**config.mk**
```make
export PLATFORM = asap7
export DESIGN_NAME = uart_rx
export DESIGN_NICKNAME = d
export VERILOG_FILES = /design/src/rtl/uart_rx_pkg.sv /design/src/rtl/uart_rx_sync.sv /design/src/rtl/uart_rx.sv
export SDC_FILE = /design/constraint.sdc
export NUM_CORES = 1
export LEC_CHECK = 0
export BUFFER_PORTS_ARGS = -buffer_cell BUFx4_ASAP7_75t_R
export CORE_MARGIN = 1
export CORE_UTILIZATION = 60
export CORNER = TC
export DETAILED_ROUTE_END_ITERATION = 10
export GPL_TIMING_DRIVEN = 1
export PLACE_DENSITY = 0.83
export SYNTH_ARGS = -nofsm -noshare
export SYNTH_HDL_FRONTEND = slang
export SYNTH_SLANG_ARGS = --single-unit
```
**constraint.sdc**
```tcl
# times in ps, capacitances in fF
create_clock -name uart_clk -period 460 [get_ports uart_clk]
set_input_delay 92 -clock uart_clk [delete_from_list [all_inputs] [get_ports uart_clk]]
set_output_delay 92 -clock uart_clk [all_outputs]
set_load 1 [all_outputs]
```
**src/rtl/uart_rx_pkg.sv**
```systemverilog
// Shared types, line-level constants and parity helper for the uart_rx receiver.
package uart_rx_pkg;

    localparam int unsigned MAX_DATA_WIDTH = 9;

    localparam logic START_BIT  = 1'b0;
    localparam logic STOP_BIT   = 1'b1;
    localparam logic IDLE_LEVEL = 1'b1;

    typedef enum logic [2:0] {
        IDLE,
        DATA,
        PARITY,
        STOP,
        WAIT_IDLE
    } rx_state_t;

    // Parity bit that makes the ones count over data+parity odd; zero-extension is harmless.
    function automatic logic odd_parity(input logic [MAX_DATA_WIDTH-1:0] data);
        return ~(^data);
    endfunction

endpackage

```
**src/rtl/uart_rx_sync.sv**
```systemverilog
// Two-flop synchronizer for the asynchronous RX line; resets to the idle (high) level.
module uart_rx_sync
    import uart_rx_pkg::*;
(
    input  logic clk,
    input  logic rst,
    input  logic d,
    output logic q
);

    logic s1_q, s1_d;
    logic s2_q, s2_d;

    always_comb begin
        s1_d = d;
        s2_d = s1_q;
    end

    always_ff @(posedge clk) begin
        if (rst) begin
            s1_q <= IDLE_LEVEL;
            s2_q <= IDLE_LEVEL;
        end else begin
            s1_q <= s1_d;
            s2_q <= s2_d;
        end
    end

    assign q = s2_q;

endmodule

```
**src/rtl/uart_rx.sv**
```systemverilog
// One-sample-per-bit UART receiver: start, DATA_WIDTH bits LSB-first, odd parity, stop.
// Optional parity enforcement is enabled by defining UART_RX_PARITY_CHECK_EN.
module uart_rx
    import uart_rx_pkg::*;
#(
    parameter int unsigned DATA_WIDTH = 8
) (
    input  logic                  uart_clk,
    input  logic                  rst,
    input  logic                  rx_in,
    output logic [DATA_WIDTH-1:0] rx_out,
    output logic                  rx_done
);

    localparam int unsigned CNT_W = $clog2(DATA_WIDTH);

    logic                  rxs;
    rx_state_t             state_q, state_d;
    logic [CNT_W-1:0]      cnt_q, cnt_d;
    logic [DATA_WIDTH-1:0] shift_q, shift_d;
    logic [DATA_WIDTH-1:0] rx_out_q, rx_out_d;
    logic                  rx_done_q, rx_done_d;
    logic                  frame_ok;

    uart_rx_sync u_sync (
        .clk (uart_clk),
        .rst (rst),
        .d   (rx_in),
        .q   (rxs)
    );

`ifdef UART_RX_PARITY_CHECK_EN
    logic parity_q, parity_d;

    always_comb begin
        parity_d = parity_q;
        if (state_q == PARITY) begin
            parity_d = rxs;
        end
    end

    always_ff @(posedge uart_clk) begin
        if (rst) begin
            parity_q <= 1'b0;
        end else begin
            parity_q <= parity_d;
        end
    end

    assign frame_ok = (parity_q == odd_parity(MAX_DATA_WIDTH'(shift_q)));
`else
    assign frame_ok = 1'b1;
`endif

    always_ff @(posedge uart_clk) begin
        if (rst) begin
            state_q   <= IDLE;
            cnt_q     <= '0;
            shift_q   <= '0;
            rx_out_q  <= '0;
            rx_done_q <= 1'b0;
        end else begin
            state_q   <= state_d;
            cnt_q     <= cnt_d;
            shift_q   <= shift_d;
            rx_out_q  <= rx_out_d;
            rx_done_q <= rx_done_d;
        end
    end

    always_comb begin
        state_d   = state_q;
        cnt_d     = cnt_q;
        shift_d   = shift_q;
        rx_out_d  = rx_out_q;
        rx_done_d = 1'b0;
        unique case (state_q)
            IDLE: begin
                if (rxs == START_BIT) begin
                    state_d = DATA;
                    cnt_d   = '0;
                end
            end
            DATA: begin
                shift_d = {rxs, shift_q[DATA_WIDTH-1:1]};
                cnt_d   = cnt_q + CNT_W'(1);
                if (cnt_q == CNT_W'(DATA_WIDTH - 1)) begin
                    state_d = PARITY;
                end
            end
            PARITY: begin
                state_d = STOP;
            end
            STOP: begin
                if (rxs == STOP_BIT) begin
                    state_d = IDLE;
                    if (frame_ok) begin
                        rx_out_d  = shift_q;
                        rx_done_d = 1'b1;
                    end
                end else begin
                    // Framing error: wait for the line to return high before hunting for a start bit.
                    state_d = WAIT_IDLE;
                end
            end
            WAIT_IDLE: begin
                if (rxs == IDLE_LEVEL) begin
                    state_d = IDLE;
                end
            end
            default: begin
                state_d = IDLE;
            end
        endcase
    end

    assign rx_out  = rx_out_q;
    assign rx_done = rx_done_q;

endmodule

```
Yosys cells after proc, flatten, opt, wreduce, memory -nomap -nowiden
Index checks and enable logic that the tools add are counted.
Operators by class
  add/sub/neg operators: 1
  multipliers: 0
  div/mod/pow operators: 0
  order comparisons: 0
  equality and inequality tests: 8
  shift-type cells: 0
  multiplexer cells: 8
  bitwise gates (word level): 1
  reductions and logical operators: 6
Operator list (number)
  3-bit two-way mux: 5
  3-bit one-hot mux with 5 select lines: 1
  3-bit by 2-bit equality test with 1-bit output (second input constant): 2
  3-bit equality test (second input constant): 2
  3-bit one-hot mux with 2 select lines: 1
  2-bit != test (second input constant): 2
  2-bit AND reduction: 2
  3-bit by 1-bit adder with 3-bit output (second input constant): 1
  3-bit by 1-bit equality test with 1-bit output (second input constant): 1
  3-bit logical NOT: 1
  3-bit AND reduction: 1
  2-bit by 1-bit != test with 1-bit output (second input constant): 1
  2-bit nonzero test: 1
  2-bit OR reduction: 1
  1-bit two-way mux: 1
  1-bit inverter: 1
Storage, ports and cells
  flip-flop bits (word level): 25
  latch bits: 0
  RAM bits: 0
  bits in read-only memories: 0
  bits of input ports: 3
  output and inout bits: 9
  word-level logic and storage cells: 31
  memories: 0

Depth between registers and ports, before layout
  depth after elaboration: 3
  gate-level depth with buffers: 6
  gate-level depth less buffers: 4

By module
From an unflattened synthesis, not the netlist that was laid out.
Second synthesis, totals
  cells, all modules: 118
  area total of the unflattened synthesis: 15.790 sq um
By module, submodules not included
  uart_rx: times used 1, cells each 112, area each 14.784 sq um, sequential area each 6.707 sq um
  uart_rx_sync: times used 1, cells each 6, area each 1.006 sq um, sequential area each 0.583 sq um

Worst setup path before layout
Ideal clock, no wire load.
  path type: register -> register
  start: reg state_q[1]
  end: reg cnt_q[2]
  setup time: 20.5 ps
  data arrival time: 191.0 ps
  data required time: 439.5 ps
  slack: 248.5 ps
  stages on the path, launching flop included: 6
  buffers on the path: 1
  clock period less this slack: 211.5 ps
  cell sequence: DFFHQNx1 INVx3 OR3x1 BUFx3 OR3x1 AOI21x1
On the way
  cells in the longest elaborated chain, start to end: 3
  elaborated cells on any way between the ends: 6
  classes of those cells: eq/ne (2); mux (1); reduce/logical (3)
Ends and longest elaborated chain
  start: declaration: line uart_rx.sv:18  | rx_state_t state_q, state_d;
  start signal: assignment: line uart_rx.sv:63  | state_q <= state_d;
  3-bit by 1-bit equality test with 1-bit output or 3-bit logical NOT (tied branches): line uart_rx.sv:77  | unique case (state_q)
  2-bit nonzero test (no source line) or 2-bit != test (tied branches)
  2-bit AND reduction (no source line)
  end signal: assignment: line uart_rx.sv:64  | cnt_q <= cnt_d;
  end: declaration: line uart_rx.sv:19  | logic [CNT_W-1:0] cnt_q, cnt_d;
Parallel ways exist; a longest one is shown, timed or not.
A chain may end at the register's enable or synchronous reset.

Worst setup path in the final report
  start: reg state_q[1]
  end: reg rx_out_q[2], in the netlist rx_out[2]
On the way
  cells in the longest elaborated chain, start to end: 2
Ends and longest elaborated chain
  3-bit by 2-bit equality test with 1-bit output: line uart_rx.sv:77
  2-bit AND reduction (no source line)
  end signal: assignment: line uart_rx.sv:66  | rx_out_q <= rx_out_d;
  end: declaration: line uart_rx.sv:21  | logic [DATA_WIDTH-1:0] rx_out_q, rx_out_d;
Every way passes these cells.

==> impl_metrics.env <==
export IMPL_peakVddDrop_uv=2840
export IMPL_nNetsFinal=123
export IMPL_syn_area_um2=15.1
export IMPL_post_place_cells=151
export IMPL_whs_path_depth=1
export IMPL_grt_pass1_vias=829
export IMPL_slew_headroom=0.582
export IMPL_seqCellArea_um2=7.29
export IMPL_synth_cell_types=23
export IMPL_post_cts_setup_buffers=0
export IMPL_placed_cell_area_um2=16.6
export IMPL_diodes=0
export IMPL_cts_buffer_depth=2
export IMPL_reg2reg_to="rx_out[2]"
export IMPL_routed_wl_m3_um=92
export IMPL_gp_congestion=0.477
export IMPL_p_leak_nw=16.4
export IMPL_die_w_um=7.02
export IMPL_hp_class="reg -> reg"
export IMPL_dr_total_vias=940
export IMPL_slew_viol_final=0
export IMPL_numCtsBuffers=3
export IMPL_fin_crit_sh=0.546
export IMPL_grt_pass1_wl_um=335
export IMPL_core_area_um2=24.1
export IMPL_vias_per_cell=6.06
export IMPL_cts_resized=0
export IMPL_rsz0062_at_grt="false"
export IMPL_drv_cap=0
export IMPL_min_period_ps=251
export IMPL_ctsHoldBuffers=0
export IMPL_grt_max_degree=22
export IMPL_wl_m4_um=10
export IMPL_fin_skew_ps=4.70
export IMPL_area_delta_synth_final_pct=11.6
export IMPL_fp_dieH_um=7.02
export IMPL_seq_power_share=0.667
export IMPL_arrival_ps=288
export IMPL_worstSetupPathType="reg -> reg"
export IMPL_fmax_mhz=3980
export IMPL_power_internal_mw=0.0785
export IMPL_tightest_slew_ps=134
export IMPL_path_max_fanout=17
export IMPL_tritoncts="built"
export IMPL_drt_iter0_drc=6
export IMPL_hp_start="u_sync.s1_q"
export IMPL_drive_above_1_share=0.378
export IMPL_ctsHtreeMaxLevel=1
export IMPL_p_clk_frac=0.265
export IMPL_insertion_delay_ps=49
export IMPL_outcome="finished, final reports clean"
export IMPL_multi_input_area_um2=6.15
export IMPL_pwr_share_comb=0.067
export IMPL_power_density_nw_per_um2=6050
export IMPL_end_kind="flop"
export IMPL_power_switching_mw=0.0235
export IMPL_dp_hpwl_um=143
export IMPL_cts_clk_slew_worst_paths_ps=40
export IMPL_postRouteAntennaNets=0
export IMPL_r2r_slack_ps=209
export IMPL_start_util=0.626
export IMPL_portBuffers=11
export IMPL_die_area_um2=49.2
export IMPL_drt_pass1_iterations=2
export IMPL_r2r_start="state_q[1]"
export IMPL_avgSynthCellArea_um2=0.137
export IMPL_synth_seq_area_share=0.483
export IMPL_synth_seq_cells=25
export IMPL_hold_end="u_sync.q"
export IMPL_setup_viol=0
export IMPL_cts_root_buf="BUFx2"
export IMPL_clock_sinks=25
export IMPL_final_instance_count_excl_fill=155
export IMPL_overflow=0
export IMPL_pin_count=12
export IMPL_wl_m2_um=81
export IMPL_crit_required_ps=497
export IMPL_rows=18
export IMPL_startpoint_type="flop"
export IMPL_routedWlPerCell_um=1.23
export IMPL_syn_nets=113
export IMPL_swShare=0.230
export IMPL_drt_total_wl_um=190
export IMPL_fillerInstances=126
export IMPL_syn_inst=110
export IMPL_ys_warn_count=1
export IMPL_drc_errors=0
export IMPL_final_cell_area_um2=16.9
export IMPL_ff2ff_path_depth=3
export IMPL_finalSetupTns_ps=0
export IMPL_hold_violations=0
export IMPL_grt_usage=0.0511
==> power by group through the flow <==
stage	logic, mW	clock network [mW]	registers [mW]
final	0.00687	0.0271	0.0681
after global routing	0.00725	0.0287	0.0682
after CTS	0.00690	0.0274	0.0681
after detailed placement	0.00685	0	0.0710
after global placement	0.00682	0	0.0710
after floorplan	0.00621	0	0.0708
==> per-layer routing <==
layer  up-vias  track usage  part of all wire
M7           -            0                 0
M6           0            0                 0
M5           0       0.0207             0.032
M4          16       0.0135             0.053
M3          41        0.101              0.48
M2         502        0.114              0.43
M1         381            -                 -
==> cell usage after synthesis (all sizes together) <==
cell     n  share of area
OA211   19           0.15
OR4      1         0.0068
AOI21    1         0.0077
AND2     2          0.012
NAND2   18           0.10
AND3     4          0.023
XOR2     1          0.011
OR2      2          0.012
OA22     1         0.0097
INV     20          0.063
BUF      6          0.047
OA21     3          0.020
NOR3     1          0.011
AOI211   1          0.012
OAI21    1         0.0077
OR3      2          0.012
AND4     2          0.014
DFFHQN  25           0.48
==> worst max-delay path, stage by stage (launching register included) <==
cell and delay, ps:
DFFHQNx1 82, INVx3 20, AND4x1 87, OA211x2 48
==> worst max-delay path by stage <==
stage                          start         to  slack (ps)  depth (start not counted)
after floorplan           state_q[1]   cnt_q[2]         248                          5
after global placement    state_q[1]  rx_out[2]         217                          3
after detailed placement  state_q[1]  rx_out[2]         213                          3
after CTS                 state_q[1]  rx_out[0]         211                          3
after global routing      state_q[1]  rx_out[5]         198                          3
final                     state_q[1]  rx_out[2]         209                          3
==> state kept, by name, summed over array words and instances, names as in the netlist <==
signal	flops
rx_done	1
rx_out	8
cnt_q	3
state_q	3
shift_q	8
u_sync.s1_q	1
u_sync.q	1
==> final cells by class <==
| type | count | share of cell area |
|---|---|---|
| clock buffer | 4 | 0.0173 |
| inverter | 20 | 0.0562 |
| multi-input combinational | 59 | 0.365 |
| sequential | 25 | 0.433 |
| tap | 36 | 0.0623 |
| timing repair buffer | 11 | 0.0666 |
==> cell families (layout without fill, tap and decap cells) <==
group	after synthesis	count (layout)	synth area share
xor gates and xnor gates	1	1	0.0106
DFF	25	25	0.483
AOI/OAI and AO/OA	26	26	0.204
buffers and inverters	26	35	0.110
and+or+nand+nor	32	32	0.193
==> metrics by stage <==
step	power, mW	setup slack (ps)	utilization	hold WS [ps]
final	0.102	209	0.698	44.9
after global placement	0.0778	217	0.686	45.9
after detailed placement	0.0779	213	0.686	46.9
after CTS	0.102	211	0.698	45.4
after global routing	0.104	198	0.698	47.1
after floorplan	0.0770	248	-	45.7
==> cells in the final DEF, fill, tap and decap left out, types with 2 or more instances in the layout <==
| cell | count |
|---|---|
| DFFHQNx1 | 25 |
| OA211x2 | 19 |
| INVx1 | 18 |
| NAND2x1 | 18 |
| BUFx4 | 11 |
| AND3x1 | 4 |
| BUFx2 | 4 |
| OA21x2 | 3 |
| AND4x1 | 2 |
| AND2x2 | 2 |
| OR3x1 | 2 |
| OR2x2 | 2 |
Note: power is estimated with default switching activity, not from simulation.
